[src/rtl/gas_engine_pkg.sv]
// Shared constants for the gas window monitor: state encoding, default thresholds,
// the sample window width shared with the upstream shift register, and a saturating-increment helper.
package gas_engine_pkg;

  localparam int GAS_WIDTH       = 12;
  localparam int GAS_WARN_TH     = 4;
  localparam int GAS_ALARM_TH    = 8;
  localparam int GAS_HOLD_CYCLES = 16;

  localparam logic [1:0] SAFE  = 2'd0;
  localparam logic [1:0] WARN  = 2'd1;
  localparam logic [1:0] ALARM = 2'd2;
  localparam logic [1:0] HOLD  = 2'd3;

  localparam int LEAK_W = 8;

  function automatic logic [LEAK_W-1:0] sat_inc(input logic [LEAK_W-1:0] v);
    return (&v) ? v : v + LEAK_W'(1);
  endfunction

endpackage

[src/rtl/gas_popcount.sv]
// Purely combinational ones count of a WIDTH-bit window; output is $clog2(WIDTH+1) bits wide.
module gas_popcount
  import gas_engine_pkg::*;
#(
  parameter int WIDTH = GAS_WIDTH
) (
  input  logic [WIDTH-1:0]           bits_i,
  output logic [$clog2(WIDTH+1)-1:0] count_o
);

  localparam int CW = $clog2(WIDTH+1);

  always_comb begin
    count_o = '0;
    for (int i = 0; i < WIDTH; i++) begin
      count_o = count_o + CW'(bits_i[i]);
    end
  end

endmodule

[src/rtl/gas_window_monitor.sv]
// Counts ones in each accepted sample window and runs the SAFE/WARN/ALARM/HOLD valve FSM.
// leak_events counter is only built when GAS_EVENT_COUNTER_EN is defined; otherwise it reads 0.
module gas_window_monitor
  import gas_engine_pkg::*;
#(
  parameter int WIDTH       = GAS_WIDTH,
  parameter int WARN_TH     = GAS_WARN_TH,
  parameter int ALARM_TH    = GAS_ALARM_TH,
  parameter int HOLD_CYCLES = GAS_HOLD_CYCLES
) (
  input  logic                       clk,
  input  logic                       rst,
  input  logic [WIDTH-1:0]           window,
  input  logic                       sample_valid,
  input  logic                       ack,
  output logic [$clog2(WIDTH+1)-1:0] ones_count,
  output logic                       warn,
  output logic                       alarm,
  output logic                       valve_close,
  output logic [LEAK_W-1:0]          leak_events
);

  localparam int CW = $clog2(WIDTH+1);
  localparam int HW = (HOLD_CYCLES > 1) ? $clog2(HOLD_CYCLES) : 1;

  localparam logic [CW-1:0] WARN_C    = CW'(WARN_TH);
  localparam logic [CW-1:0] ALARM_C   = CW'(ALARM_TH);
  localparam logic [HW-1:0] HOLD_LAST = HW'(HOLD_CYCLES - 1);

  logic [CW-1:0] pc;
  logic [CW-1:0] ones_count_q, ones_count_d;
  logic [1:0]    state_q, state_d;
  logic [HW-1:0] hold_cnt_q, hold_cnt_d;
  logic          pc_warn, pc_alarm, ack_ok;

  gas_popcount #(.WIDTH(WIDTH)) u_popcount (
    .bits_i  (window),
    .count_o (pc)
  );

  assign pc_warn  = (pc >= WARN_C);
  assign pc_alarm = (pc >= ALARM_C);

  // A fresh sample at or above warn level overrides a coincident acknowledge.
  assign ack_ok = ack && (ones_count_q < WARN_C) && !(sample_valid && pc_warn);

  assign ones_count_d = sample_valid ? pc : ones_count_q;

  always_ff @(posedge clk or negedge rst) begin
    if (!rst) begin
      state_q      <= SAFE;
      ones_count_q <= '0;
      hold_cnt_q   <= '0;
    end else begin
      state_q      <= state_d;
      ones_count_q <= ones_count_d;
      hold_cnt_q   <= hold_cnt_d;
    end
  end

  always_comb begin
    state_d = state_q;
    case (state_q)
      SAFE, WARN: begin
        if (sample_valid) begin
          if (pc_alarm)     state_d = ALARM;
          else if (pc_warn) state_d = WARN;
          else              state_d = SAFE;
        end
      end
      ALARM: begin
        if (ack_ok) state_d = HOLD;
      end
      HOLD: begin
        if (sample_valid && pc_alarm)     state_d = ALARM;
        else if (hold_cnt_q == HOLD_LAST) state_d = SAFE;
      end
      default: state_d = SAFE;
    endcase
  end

  // Timer only runs while staying in HOLD, so every HOLD entry starts from zero.
  always_comb begin
    hold_cnt_d = '0;
    if ((state_q == HOLD) && (state_d == HOLD)) begin
      hold_cnt_d = hold_cnt_q + HW'(1);
    end
  end

  always_comb begin
    warn        = (state_q == WARN);
    alarm       = (state_q == ALARM);
    valve_close = (state_q == ALARM) || (state_q == HOLD);
  end

  assign ones_count = ones_count_q;

`ifdef GAS_EVENT_COUNTER_EN
  logic [LEAK_W-1:0] leak_q, leak_d;
  logic              alarm_entry;

  assign alarm_entry = (state_d == ALARM) && (state_q != ALARM);
  assign leak_d      = alarm_entry ? sat_inc(leak_q) : leak_q;

  always_ff @(posedge clk or negedge rst) begin
    if (!rst) begin
      leak_q <= '0;
    end else begin
      leak_q <= leak_d;
    end
  end

  assign leak_events = leak_q;
`else
  assign leak_events = '0;
`endif

endmodule

[config.mk]
export PLATFORM = ihp-sg13g2
export DESIGN_NAME = gas_window_monitor
export DESIGN_NICKNAME = d
export VERILOG_FILES = /design/src/rtl/gas_engine_pkg.sv /design/src/rtl/gas_popcount.sv /design/src/rtl/gas_window_monitor.sv
export SDC_FILE = /design/constraint.sdc
export NUM_CORES = 1
export LEC_CHECK = 0
export BUFFER_PORTS_ARGS = -buffer_cell sg13g2_buf_2
export CAP_MARGIN = 20
export CORE_AREA = 20 20 83 86
export CTS_CLUSTER_SIZE = 6
export DETAILED_ROUTE_END_ITERATION = 8
export DIE_AREA = 0 0 103 106
export PLACE_DENSITY = 0.67
export SYNTH_ARGS = -nofsm -noshare
export SYNTH_HDL_FRONTEND = slang
export SYNTH_SLANG_ARGS = --single-unit
export TNS_END_PERCENT = 1
[constraint.sdc]
create_clock -name clk -period 1.65 [get_ports clk]
set_input_delay 0.4125 -clock clk [delete_from_list [all_inputs] [get_ports clk]]
set_output_delay 0.4125 -clock clk [all_outputs]
set_load 0.05 [all_outputs]
[ihp-sg13g2_excerpts/config.mk]
# From ihp-sg13g2/config.mk (excerpt)
# The design's config.mk overrides what is set with ?=.
export DONT_USE_CELLS += \
sg13g2_lgcp_1 \
sg13g2_sighold \
sg13g2_slgcp_1 \
sg13g2_dfrbp_2
export MIN_ROUTING_LAYER    ?= Metal2
export MAX_ROUTING_LAYER    ?= Metal5
[ihp-sg13g2_excerpts/tech.lef]
# From ihp-sg13g2/lef/sg13g2_tech.lef (excerpt)
LAYER Metal1
  TYPE ROUTING ;
  DIRECTION HORIZONTAL ;
  PITCH 0.42 ;
  WIDTH 0.16 ;
END Metal1
LAYER Metal2
  TYPE ROUTING ;
  DIRECTION VERTICAL ;
  PITCH 0.48 ;
  WIDTH 0.20 ;
END Metal2
LAYER Metal3
  TYPE ROUTING ;
  DIRECTION HORIZONTAL ;
  PITCH 0.42 ;
  WIDTH 0.20 ;
END Metal3
LAYER Metal4
  TYPE ROUTING ;
  DIRECTION VERTICAL ;
  PITCH 0.48 ;
  WIDTH 0.20 ;
END Metal4
LAYER Metal5
  TYPE ROUTING ;
  DIRECTION HORIZONTAL ;
  PITCH 0.42 ;
  WIDTH 0.20 ;
END Metal5
# From ihp-sg13g2/lef/sg13g2_stdcell.lef (excerpt)
SITE CoreSite
  CLASS CORE ;
  SIZE 0.48 BY 3.78 ;
END CoreSite
[ihp-sg13g2_excerpts/setRC.tcl]
# From ihp-sg13g2/setRC.tcl (excerpt)
# Resistance in kohm and capacitance in pF, per um of wire. Final timing uses extracted values instead.
set_layer_rc -layer Metal2 -resistance 2.53519E-03 -capacitance 1.69121E-04
set_layer_rc -layer Metal3 -resistance 1.54329E-03 -capacitance 1.82832E-04
set_layer_rc -layer Metal4 -resistance 6.31424E-04 -capacitance 1.66454E-04
set_layer_rc -layer Metal5 -resistance 6.84051E-04 -capacitance 8.57431E-05
set_wire_rc -signal -resistance 2.07259E-03 -capacitance 1.73072E-04
set_wire_rc -clock -resistance 2.48603E-03 -capacitance 1.44812E-04
[ihp-sg13g2_excerpts/cells.lib]
/* Parts of the Liberty data used for synthesis and timing (excerpt, values as in the source). It
   holds, for a selection of cell families, the type with the most total area after synthesis of run
   1. It also covers part of the worst setup path after layout of run 1. Delay tables are given for
   some arcs of that path, cut to the rows and columns near its slews and loads. Where several
   tables fit an arc's edges, the slowest sets its delay; tables that set no delay on this path are
   left out. Further tables are examples, with their first few index points only. Everything else is
   left out. */
/* ihp-sg13g2/lib/sg13g2_stdcell_typ_1p20V_25C.lib */
library (sg13g2_stdcell_typ_1p20V_25C) {
  delay_model : table_lookup;
  capacitive_load_unit (1,pf);
  leakage_power_unit : "1pW";
  time_unit : "1ns";
  voltage_unit : "1V";
  nom_temperature : 25;
  nom_voltage : 1.2;
  operating_conditions (sg13g2_stdcell_typ_1p20V_25C) {
    process : 1;
    temperature : 25;
    voltage : 1.2;
  }
  lu_table_template (TIMING_DELAY_7x7ds1) {
    variable_1 : input_net_transition;
    variable_2 : total_output_net_capacitance;
  }
  power_lut_template (passive_POWER_7x1ds1) {
    variable_1 : input_transition_time;
  }
  cell (sg13g2_a21o_1) {
    area : 12.7008;
    pin (X) {
      direction : "output";
      function : "((A1*A2)+B1)";
      timing () {
        related_pin : "A1";
        timing_sense : positive_unate;
        timing_type : combinational;
        when : "!B1";
        cell_fall (TIMING_DELAY_7x7ds1) {
          index_1 ("0.0186, 0.0966, 0.174");
          index_2 ("0.001, 0.0234, 0.039");
          values ( \
            "0.0920313, 0.15567, 0.191379", \
            "0.121914, 0.18623, 0.222115", \
            "0.142003, 0.208081, 0.244239" \
          );
        }
      }
    }
    pin (A1) {
      direction : "input";
      capacitance : 0.00271758;
    }
    pin (A2) {
      direction : "input";
      capacitance : 0.00280734;
    }
    pin (B1) {
      direction : "input";
      capacitance : 0.00263163;
    }
  }
  cell (sg13g2_buf_8) {
    area : 23.5872;
    pin (X) {
      direction : "output";
      function : "A";
      timing () {
        related_pin : "A";
        timing_sense : positive_unate;
        timing_type : combinational;
        cell_rise (TIMING_DELAY_7x7ds1) {
          index_1 ("0.0186, 0.0966");
          index_2 ("0.001, 0.1872");
          values ( \
            "0.0558704, 0.128711", \
            "0.0936785, 0.167695" \
          );
        }
      }
    }
    pin (A) {
      direction : "input";
      capacitance : 0.00856578;
    }
  }
  cell (sg13g2_dfrbpq_1) {
    area : 48.9888;
    cell_leakage_power : 510.516;
    pin (Q) {
      direction : "output";
      function : "IQ";
    }
    pin (CLK) {
      direction : "input";
      capacitance : 0.00276968;
      internal_power () {
        rise_power (passive_POWER_7x1ds1) {
          index_1 ("0.0186, 0.0966");
          values ( \
            "0.0110468, 0.0106605" \
          );
        }
      }
    }
    pin (D) {
      direction : "input";
      capacitance : 0.00141962;
    }
    pin (RESET_B) {
      direction : "input";
      capacitance : 0.00508666;
    }
    ff (IQ,IQN) {
      clear : "RESET_B'";
      clocked_on : "CLK";
      next_state : "D";
    }
  }
  cell (sg13g2_nand2_1) {
    area : 7.2576;
    cell_leakage_power : 81.2456;
    pin (Y) {
      direction : "output";
      function : "!(A*B)";
    }
    pin (A) {
      direction : "input";
      capacitance : 0.00288593;
    }
    pin (B) {
      direction : "input";
      capacitance : 0.00297812;
    }
  }
  cell (sg13g2_nand4_1) {
    area : 10.8864;
    pin (Y) {
      direction : "output";
      function : "!(A*B*C*D)";
      timing () {
        related_pin : "C";
        timing_sense : negative_unate;
        timing_type : combinational;
        cell_fall (TIMING_DELAY_7x7ds1) {
          index_1 ("0.0966, 0.174");
          index_2 ("0.001, 0.0234");
          values ( \
            "0.10484, 0.287102", \
            "0.122763, 0.31317" \
          );
        }
      }
      timing () {
        related_pin : "D";
        timing_sense : negative_unate;
        timing_type : combinational;
        cell_fall (TIMING_DELAY_7x7ds1) {
          index_1 ("0.0186, 0.0966");
          index_2 ("0.001, 0.0234");
          values ( \
            "0.0829563, 0.26089", \
            "0.108794, 0.289985" \
          );
        }
      }
    }
    pin (A) {
      direction : "input";
      capacitance : 0.00287103;
    }
    pin (B) {
      direction : "input";
      capacitance : 0.00301034;
    }
    pin (C) {
      direction : "input";
      capacitance : 0.00302907;
    }
    pin (D) {
      direction : "input";
      capacitance : 0.00299934;
    }
  }
  cell (sg13g2_nor2b_2) {
    area : 12.7008;
    pin (Y) {
      direction : "output";
      function : "!(A+!B_N)";
      timing () {
        related_pin : "B_N";
        timing_sense : positive_unate;
        timing_type : combinational;
        cell_fall (TIMING_DELAY_7x7ds1) {
          index_1 ("0.0186, 0.0966, 0.174");
          index_2 ("0.001, 0.0468");
          values ( \
            "0.0700496, 0.129777", \
            "0.10684, 0.167617", \
            "0.131482, 0.193655" \
          );
        }
      }
    }
    pin (A) {
      direction : "input";
      capacitance : 0.00567165;
    }
    pin (B_N) {
      direction : "input";
      capacitance : 0.00268047;
    }
  }
  cell (sg13g2_o21ai_1) {
    area : 9.072;
    pin (Y) {
      direction : "output";
      function : "!((A1+A2)*B1)";
      timing () {
        related_pin : "A1";
        timing_sense : negative_unate;
        timing_type : combinational;
        cell_rise (TIMING_DELAY_7x7ds1) {
          index_1 ("0.0186, 0.0966");
          index_2 ("0.001, 0.0234, 0.039");
          values ( \
            "0.0668415, 0.223627, 0.330984", \
            "0.0953483, 0.256032, 0.363672" \
          );
        }
      }
    }
    pin (A1) {
      direction : "input";
      capacitance : 0.00337155;
    }
    pin (A2) {
      direction : "input";
      capacitance : 0.0033406;
    }
    pin (B1) {
      direction : "input";
      capacitance : 0.00320963;
    }
  }
  cell (sg13g2_xnor2_1) {
    area : 14.5152;
    cell_leakage_power : 194.767;
    pin (Y) {
      direction : "output";
      function : "!(A^B)";
    }
    pin (A) {
      direction : "input";
      capacitance : 0.00562179;
    }
    pin (B) {
      direction : "input";
      capacitance : 0.00508831;
    }
  }
  cell (sg13g2_xor2_1) {
    area : 14.5152;
    pin (X) {
      direction : "output";
      function : "(A^B)";
      timing () {
        related_pin : "A";
        timing_sense : positive_unate;
        timing_type : combinational;
        when : "!B";
        cell_rise (TIMING_DELAY_7x7ds1) {
          index_1 ("0.0186, 0.0966");
          index_2 ("0.001, 0.0234");
          values ( \
            "0.0718354, 0.20564", \
            "0.108702, 0.241829" \
          );
        }
      }
    }
    pin (A) {
      direction : "input";
      capacitance : 0.00574527;
    }
    pin (B) {
      direction : "input";
      capacitance : 0.00513561;
    }
  }
}
; ---- The excerpt's cells in the synthesized netlist of run 1
[synth_cell_usage]
columns = lib_cell, n, total_area_um2
row1 = dfrbpq_1, 10, 489.9
row2 = xnor2_1, 12, 174.2
row3 = xor2_1, 6, 87.1
row4 = nand2_1, 11, 79.8
row5 = o21ai_1, 8, 72.6
row6 = a21o_1, 4, 50.8
row7 = nand4_1, 4, 43.5
row8 = buf_8, 1, 23.6
row9 = types not in the excerpt (16), 53, 468.0
row10 = total, 109, 1489.5

; ---- Worst setup path after layout of run 1, arc by arc
; With extracted wires. A load is pins plus wire; the timer also models wire resistance, so a delay can differ from the table's value at that load.
[layout_launch]
path_type = input to register
port_arrival_ns = 0.4125
[layout_arcs]
columns = lib_cell, arc, edge_in_out, wire_delay_in_ns, input_transition_ns, load_pF, arc_delay_ns, t_out_ns
row1 = buf_8, A->X, rise->rise, 0.0001, 0.0002, 0.0228, 0.0554, 0.4680
row2 = nand4_1, D->Y, rise->fall, 0.0000, 0.0235, 0.0073, 0.1345, 0.6025
row3 = nor2b_2, B_N->Y, fall->fall, 0.0001, 0.1124, 0.0119, 0.1264, 0.7290
row4 = nand4_1, C->Y, fall->rise, 0.0001, 0.0422, 0.0053, 0.0560, 0.7851
row5 = nor2b_1, B_N->Y, rise->rise, 0.0000, 0.0508, 0.0083, 0.1288, 0.9139
row6 = xor2_1, A->X, rise->rise, 0.0001, 0.0922, 0.0166, 0.1993, 1.1133
row7 = buf_2, A->X, rise->rise, 0.0001, 0.1615, 0.0085, 0.1257, 1.2391
row8 = o21ai_1, A2->Y, rise->fall, 0.0001, 0.0349, 0.0054, 0.0632, 1.3024
row9 = o21ai_1, A1->Y, fall->rise, 0.0001, 0.0508, 0.0070, 0.1214, 1.4238
row10 = nand4_1, C->Y, rise->fall, 0.0001, 0.1036, 0.0033, 0.1255, 1.5494
row11 = a21o_1, A1->X, fall->fall, 0.0000, 0.0807, 0.0034, 0.1226, 1.6720
[layout_path_end]
t_arrival_ns = 1.6720
required_time_ns = 1.6979
path_slack_ns = 0.0259

==> results of run 1 <==
[sequential cells by signal, summed over array words and instances, names as in the netlist]
signal and flops:
ones_count 4, hold_cnt_q 4, state_q 2
[routing by layer]
| layer | up-vias | share of wire, % | GRT usage (%) |
|---|---|---|---|
| Metal5 | - | 0 | 0 |
| Metal4 | 0 | 2.3 | 0.322 |
| Metal3 | 12 | 44 | 6.16 |
| Metal2 | 336 | 53 | 9.75 |
| Metal1 | 464 | - | - |
[path summary, 6_finish.rpt]
path                       slack [ns]     startpoint            end
max                              0.03      window[4]     state_q[0]
min                              0.31  ones_count[0]  ones_count[0]
max reg2reg                      0.66     state_q[1]     state_q[0]
min reg2reg                      0.31  ones_count[0]  ones_count[0]
max in group asynchronous        0.93            rst  ones_count[0]
min in group asynchronous        0.45            rst  hold_cnt_q[2]
[worst reg2reg max path, stage by stage (launching register included)]
cell and delay, ns:
dfrbpq_1 0.24, inv_1 0.08, nor2_1 0.09, nand3_1 0.12, a21oi_1 0.11, o21ai_1 0.08, nand4_1 0.06, a21o_1 0.10
[metrics by stage]
stage	TNS [ns]	setup WS, ns
final	0	0.0259
after CTS	0	0.0314
after global placement	-0.629	-0.102
after detailed placement	-0.944	-0.134
after floorplan	0	0.00522
after global routing	-0.181	-0.0492
[what timing repair did]
| action | in CTS | in global routing |
|---|---|---|
| setup endpoints to repair | 0 | 8 |
| setup buffers | 0 | 3 |
| resized for setup | 0 | 16 |
[where the power goes]
| group | total, mW | internal, mW | switching (mW) |
|---|---|---|---|
| logic | 0.482 | 0.205 | 0.276 |
| clock network | 0.0826 | 0.0361 | 0.0464 |
| registers | 0.478 | 0.436 | 0.0423 |
[layout by cell type (no fill, tap or decap), types with 2 or more instances in the layout]
master	instances
a21oi_1	3
a21oi_2	5
o21ai_1	8
xor2_1	6
nand4_1	4
xnor2_1	12
buf_2	22
nand2_1	11
nor3_1	5
buf_1	23
nand3_1	5
and2_1	2
nand2b_1	2
tielo	8
a22oi_1	2
nor2_1	8
buf_8	5
inv_1	5
a21o_1	4
dfrbpq_1	10
[area by class of cell]
| class | count | share of cell area [%] |
|---|---|---|
| repair buffers | 48 | 25.0 |
| inverters | 5 | 1.36 |
| flip-flops and latches | 10 | 24.4 |
| tie cells | 8 | 2.89 |
| multi-input cells | 84 | 44.9 |
| clock buffers | 3 | 1.36 |
[logic make-up (layout without fill, tap and decap cells)]
family | after synthesis | in the layout | share of synthesized area (%)
AOI/OAI and AO/OA | 22 | 22 | 15.7
xor gates and xnor gates | 18 | 18 | 17.5
buffers and inverters | 14 | 56 | 7.31
and+or+nand+nor | 43 | 43 | 24.8
muxes | 1 | 1 | 1.22
other | 1 | 8 | 0.487
DFF | 10 | 10 | 32.9
==> impl_metrics.ini, run 1 <==
[outcome]
status = finished clean

[placement]
gp_congestion = 0.531
place_area_mm2 = 0.00183
dp_cells = 152
dp_hpwl_mm = 2.46
portBuffers = 22

[final_layout]
layout-drive-gt1-share_pct = 22.2
utilization_pct = 53.2
area_growth_pct = 34.7
fin_area_mm2 = 0.00201
multi_input_area_um2 = 902
nets = 176
nFillCells = 231
stdcell_count = 158
seqCellArea_um2 = 490
antennaDiodeCount = 0

[setup_path]
cp_num_buf_inv = 2
cp-end-kind = flip-flop
cp-start-kind = input port
crit_path_max_incr_delay_ns = 0.20
ff2ff_path_depth = 7
slowest_stage = xor2_1
cp_data_required_time_ns = 1.70
critPathKind = input port to flip-flop
crit_arrival_ns = 1.67
crit_top_cell = nand4_1
crit_fanout = 5
path_cells = buf_8 -> nand4_1 -> nor2b_2 -> nand4_1 -> nor2b_1 -> xor2_1 -> buf_2 -> o21ai_1 -> o21ai_1 -> nand4_1 -> a21o_1
crit_cells = 11
cp_top_family = simple AND/OR/NAND/NOR gates

[logic_synthesis]
synth_common_cells = xnor2_1, nand2_1, dfrbpq_1
synth_cells = 109
synthTopCellsByArea = dfrbpq_1, xnor2_1, xor2_1, nand2_1, o21ai_1
netlist_area_mm2 = 0.00149
synth.distinct_cells = 24
synth.top_cell.area_share_pct = 32.9
ys_seq_area_share_pct = 32.9
avgSynthCellArea_um2 = 13.7
synth_most_common_cell = xnor2_1
yosys_warnings = 1
synthFlopType = dfrbpq_1
synth_area_leader_cell = dfrbpq_1
yosys_register_bits = 10

[grt]
grt_pass1_wl_mm = 4.78
antenna_found_initial = 0
grt-ovfl-total = 0
grt_max_degree = 8
grt_pass1_vias = 868
track_usage_pct = 3.91

[routing]
wl_metal4_um = 67
wl_metal3_mm = 1.28
drc = 0
dr.pass1.iters = 4
wl_mm = 2.88
routed-via-count = 812
antenna_left = 0
wl_metal2_mm = 1.53
wl_per_cell_um = 18.2
drt_iter0_drc = 15
avgViaCountPerCell = 5.14

[die]
core_mm2 = 0.00377
die_w_um = 103
ios = 31
n_tap_cell = 0
row_count = 16
die_h_um = 106
die-area_mm2 = 0.0109
start_util_pct = 39.5

[cts]
cts.sinks = 10
clock_path_buffers = 2
cts_tree = built
cts_buffers = 3
clkTransAtPathRegs_ns = 0.05
hold_buffers = 0
clk_latency_ns = 0.16
clockRootBuffer = buf_2
cts_max_level = 1

[timing]
finalMaxSlewViolations = 0
fmax_ghz = 0.616
finClkSkew_ns = 0.00157
drv_fanout = 0
period_share_pct = 98.4
holdWs_ns = 0.310
rsz0062_at_grt = true
worst_pin_slew_ns = 0.206
finalHoldViolations = 0
slew_headroom_pct = 91.8
setup_viol = 0
final.min_clock_period_ns = 1.62

[hold_path]
hold_class = flip-flop to flip-flop
holdPathStages = 2

[flow_run]
drv_cap = 0

[power_and_ir_drop]
p_leak_nw = 119
power_mw = 1.04
peakVddDrop_v = 0.00244
powerDensity_mw_per_mm2 = 519
Power figures use the tool's default switching activity.
==> inputs of run 2 (changes only) <==
CTS_BUF_LIST = sg13g2_buf_8   (was unset)
==> impl_metrics.ini, run 2 (synthesized netlist as in run 1, its figures left out) <==
[placement]
gp_congestion = 0.531
portBuffers = 22
dp_hpwl_mm = 2.46
pre_cts_ws_ns = -0.134

[final_layout]
final_cell_mix = buf_1, buf_2, xnor2_1, nand2_1, dfrbpq_1
area_growth_pct = 39.8
nFillCells = 223
layout-drive-gt1-share_pct = 23.4
final_common_cell = buf_1
antennaDiodeCount = 0
nets = 176

[timing]
finalHoldViolations = 0
final.min_clock_period_ns = 1.66
holdWs_ns = 0.303
drv_fanout = 0
worst_pin_slew_ns = 0.203
finClkSkew_ns = 0.000251
period_share_pct = 100
finalMaxSlewViolations = 0
rsz0062_at_grt = true
setup_viol = 1
fmax_ghz = 0.604
slew_headroom_pct = 91.9
fin_ws_ns = -0.00671

[setup_path]
path_cells = buf_16 -> xor2_1 -> xnor2_1 -> o21ai_1 -> nand2_1 -> xor2_1 -> a21oi_2 -> buf_2 -> o21ai_1 -> nand4_1 -> a21o_1
critPathKind = input port to flip-flop
cp_top_family = compound AO/OA/AOI/OAI gates
slowest_stage = xor2_1
crit_fanout = 5
cp_num_buf_inv = 2
reg2reg_to = state_q[0]
crit_arrival_ns = 1.66
crit_path_max_incr_delay_ns = 0.16
ff2ff_path_depth = 7
cp_data_required_time_ns = 1.66
cp-start-kind = input port
r2r_setup_slack_ns = 0.67
r2r-start = state_q[1]
cp-end-kind = flip-flop

[routing]
dr.pass1.iters = 4
routed-via-count = 823
wl_metal3_mm = 1.31
wl_metal2_mm = 1.55
wl_metal4_um = 55
antenna_left = 0
wl_mm = 2.92
drt_iter0_drc = 12
drc = 0
avgViaCountPerCell = 5.21
wl_per_cell_um = 18.5

[grt]
grt-ovfl-total = 0
grt_pass1_wl_mm = 4.80
grt_max_degree = 8
grt_pass1_vias = 870
track_usage_pct = 3.92
antenna_found_initial = 0

[hold_path]
hold_class = flip-flop to flip-flop
hold_path.startpoint = ones_count[0]
min_to = ones_count[0]
holdPathStages = 2

[cts]
clockRootBuffer = buf_8
hold_buffers = 0
cts_buffers = 3
cts_max_level = 1
clock_path_buffers = 2
clkTransAtPathRegs_ns = 0.02
cts.sinks = 10
clk_latency_ns = 0.12
cts_tree = built

[die]
die_w_um = 103
die-area_mm2 = 0.0109
start_util_pct = 39.5
die_h_um = 106
core_mm2 = 0.00377
row_count = 16
n_tap_cell = 0
ios = 31

[power_and_ir_drop]
peakVddDrop_v = 0.00244
powerDensity_mw_per_mm2 = 559
p_leak_nw = 117

[outcome]
violations = negative setup slack
status = finished with violations

[flow_run]
drv_cap = 0
## run 2: cell types whose count changed in the layout (fill, tap and decap cells not counted)
cell     previous run  this run
buf_8               5         7
nor2b_2             1         2
nor2b_1             1         0
nor3_1              5         4
buf_16              1         2
nor3_2              0         1
buf_2              22        19
## run 2: final cells by class
class | count | area, um2 | share of cell area (%)
Clock buffer | 3 | 70.8 | 3.40
Sequential cell | 10 | 490 | 23.5
Tie cell | 8 | 58.1 | 2.79
Timing Repair Buffer | 48 | 524 | 25.2
Multi-Input combinational cell | 84 | 913 | 43.8
Inverter | 5 | 27.2 | 1.31
## run 2: worst max-delay path by stage
stage                          from  cells past startpoint       endpoint
after CTS                 window[2]                     10  hold_cnt_q[2]
after detailed placement  window[2]                      9  ones_count[3]
final                     window[2]                     11     state_q[0]
after global placement    window[4]                      9     state_q[1]
after floorplan           window[8]                      9  ones_count[3]
after global routing      window[4]                     11     state_q[0]
## run 2: per-layer routing
layer | track usage, % | vias up | share of wire, %
Metal3 | 6.16 | 12 | 45
Metal4 | 0.322 | 0 | 1.9
Metal5 | 0 | - | 0
Metal1 | - | 468 | -
Metal2 | 9.79 | 343 | 53
## run 2: power by group
group	switching [mW]	internal (mW)	total, mW
Clock	0.0581	0.134	0.192
Combinational	0.281	0.210	0.491
Sequential	0.0427	0.438	0.481
Total	0.382	0.782	1.16
## run 2: timing repair
item                       4_1_cts  5_1_grt
setup buffers                    0        3
pin swaps                        3       18
resized for setup                1       18
setup endpoints to repair        2        9
## run 2: per-stage QoR
step,std cells,utilization (%),power (mW),TNS [ns],instance area (um2)
6_report,158,55.2,1.16,-0.00671,2080
5_1_grt,158,55.2,1.22,-0.611,2080
3_5_place_dp,152,48.4,0.938,-0.944,1830
2_1_floorplan,116,-,0.804,0,1540
3_3_place_gp,152,48.4,0.927,-0.629,1830
4_1_cts,155,50.4,1.13,0,1900
## run 2: worst reg2reg max path, stage by stage (launching register included)
cell and delay, ns:
dfrbpq_1 0.23, inv_1 0.08, nor2_1 0.10, nand3_1 0.13, a21oi_1 0.10, o21ai_1 0.08, nand4_1 0.05, a21o_1 0.11
==> inputs of run 3 (changes only) <==
CTS_CLUSTER_DIAMETER = 120   (was unset)
CTS_CLUSTER_SIZE = 8   (was 6)
SKIP_LAST_GASP = 1   (was unset)
==> impl_metrics.ini, run 3 (synthesized netlist as in run 1, its figures left out) <==
[grt]
grt_max_degree = 8
grt.busiest_layer = Metal2
gr-usage-metal2_pct = 9.79
grt-ovfl-total = 0
grt_pass1_vias = 870
antenna_found_initial = 0
grtUsagemetal4_pct = 0.322
grt_pass1_wl_mm = 4.80
track_usage_pct = 3.92
metal3_usage_pct = 6.16

[final_layout]
area_growth_pct = 39.8
final_cell_mix = buf_1, buf_2, xnor2_1, nand2_1, dfrbpq_1
nets = 176
antennaDiodeCount = 0
final_common_cell = buf_1
stdcell_count = 158
nFillCells = 223
layout-drive-gt1-share_pct = 23.4

[timing]
worst_pin_slew_ns = 0.202
slew_headroom_pct = 91.9
setup_viol = 1
fin_ws_ns = -0.00671
drv_fanout = 0
period_share_pct = 100
finalHoldViolations = 0
fmax_ghz = 0.604
rsz0062_at_grt = true
final.min_clock_period_ns = 1.66
finalMaxSlewViolations = 0
holdWs_ns = 0.303
finClkSkew_ns = 0.0000639

[placement]
pre_cts_ws_ns = -0.134
portBuffers = 22
dp_cells = 152
dp_hpwl_mm = 2.46
gp_congestion = 0.531

[die]
die_h_um = 106
ios = 31
n_tap_cell = 0
start_util_pct = 39.5
die-area_mm2 = 0.0109
core_mm2 = 0.00377
die_w_um = 103
row_count = 16

[power_and_ir_drop]
combPwrFrac_pct = 42.2
peakVddDrop_v = 0.00244
clkPwrFrac_pct = 16.5
power_mw = 1.16
p_switching_mw = 0.381
p_int_mw = 0.782
power.share.switching_pct = 32.7
powerDensity_mw_per_mm2 = 558
pwr-share-seq_pct = 41.4
p_leak_nw = 117

[routing]
drc = 0
drt_iter0_drc = 12
wl_per_cell_um = 18.4
routed-via-count = 819
wl_mm = 2.91
avgViaCountPerCell = 5.18
dr.pass1.iters = 4
antenna_left = 0

[setup_path]
crit_path_max_incr_delay_ns = 0.16
r2r_setup_slack_ns = 0.67
crit_fanout = 5
slowest_stage = xor2_1
cp-end-kind = flip-flop
ff2ff_path_depth = 7
cp_data_required_time_ns = 1.66
reg2reg_to = state_q[0]
crit_arrival_ns = 1.66
critPathKind = input port to flip-flop
path_cells = buf_16 -> xor2_1 -> xnor2_1 -> o21ai_1 -> nand2_1 -> xor2_1 -> a21oi_2 -> buf_2 -> o21ai_1 -> nand4_1 -> a21o_1
cp-start-kind = input port
r2r-start = state_q[1]
cp-startpoint = window[2]

[hold_path]
min_to = ones_count[0]
holdPathStages = 2
hold_path.startpoint = ones_count[0]
hold_class = flip-flop to flip-flop

[cts]
cts.sinks = 10
hold_buffers = 0
clockRootBuffer = buf_8
cts_max_level = 1
clk_latency_ns = 0.12
clkTransAtPathRegs_ns = 0.02
cts_buffers = 3
clock_path_buffers = 2
cts_tree = built

[outcome]
status = finished with violations
violations = negative setup slack

[flow_run]
drv_cap = 0
[run 3: routing by layer]
| metal | vias to the layer above | wire (um) | part of all wire, % |
|---|---|---|---|
| Metal1 | 469 | - | - |
| Metal2 | 339 | 1550 | 53 |
| Metal3 | 11 | 1300 | 45 |
| Metal4 | 0 | 55 | 1.9 |
| Metal5 | - | 0 | 0 |
[run 3: cell type report]
class / instances / area (um2) / area share [%]
timing repair buffer: 48 / 524 / 25.2
tie: 8 / 58.1 / 2.79
clock buffer: 3 / 70.8 / 3.40
sequential: 10 / 490 / 23.5
inverter: 5 / 27.2 / 1.31
multi-input combinational: 84 / 913 / 43.8
[run 3: timing repair]
item                                   in CTS  in global routing
resized for setup                           1                 18
gates cloned                                0                  0
pin swaps                                   3                 16
setup endpoints to repair                   2                  9
setup buffers                               0                  3
endpoints found under the hold margin       0                  0
[run 3: worst max path at each step]
stage	to	slack (ns)
final	state_q[0]	-0.007
after global routing	state_q[0]	-0.11
after CTS	hold_cnt_q[2]	0.003
after detailed placement	ones_count[3]	-0.13
after global placement	state_q[1]	-0.10
after floorplan	ones_count[3]	0.005
[run 3: power groups by stage]
stage / logic (mW) / registers, mW / clock network [mW]
5_1_grt: 0.530 / 0.490 / 0.201
6_report: 0.490 / 0.481 / 0.191
3_3_place_gp: 0.447 / 0.480 / 0
3_5_place_dp: 0.455 / 0.483 / 0
2_1_floorplan: 0.265 / 0.539 / 0
4_1_cts: 0.458 / 0.482 / 0.193
[run 3: per-stage QoR]
| step | TNS [ns] | cell area [um2] | utilization (%) |
|---|---|---|---|
| after CTS | 0 | 1900 | 50.4 |
| after detailed placement | -0.944 | 1830 | 48.4 |
| after global placement | -0.629 | 1830 | 48.4 |
| after global routing | -0.635 | 2080 | 55.2 |
| final | -0.00671 | 2080 | 55.2 |
| after floorplan | 0 | 1540 | - |
[run 3: worst max-delay path: cells and delay by family]
| family | cells | cell delay [ns] |
|---|---|---|
| AO/OA/AOI/OAI | 4 | 0.50 |
| buffers and inverters | 2 | 0.15 |
| AND/OR/NAND/NOR | 2 | 0.19 |
| XOR/XNOR | 3 | 0.41 |
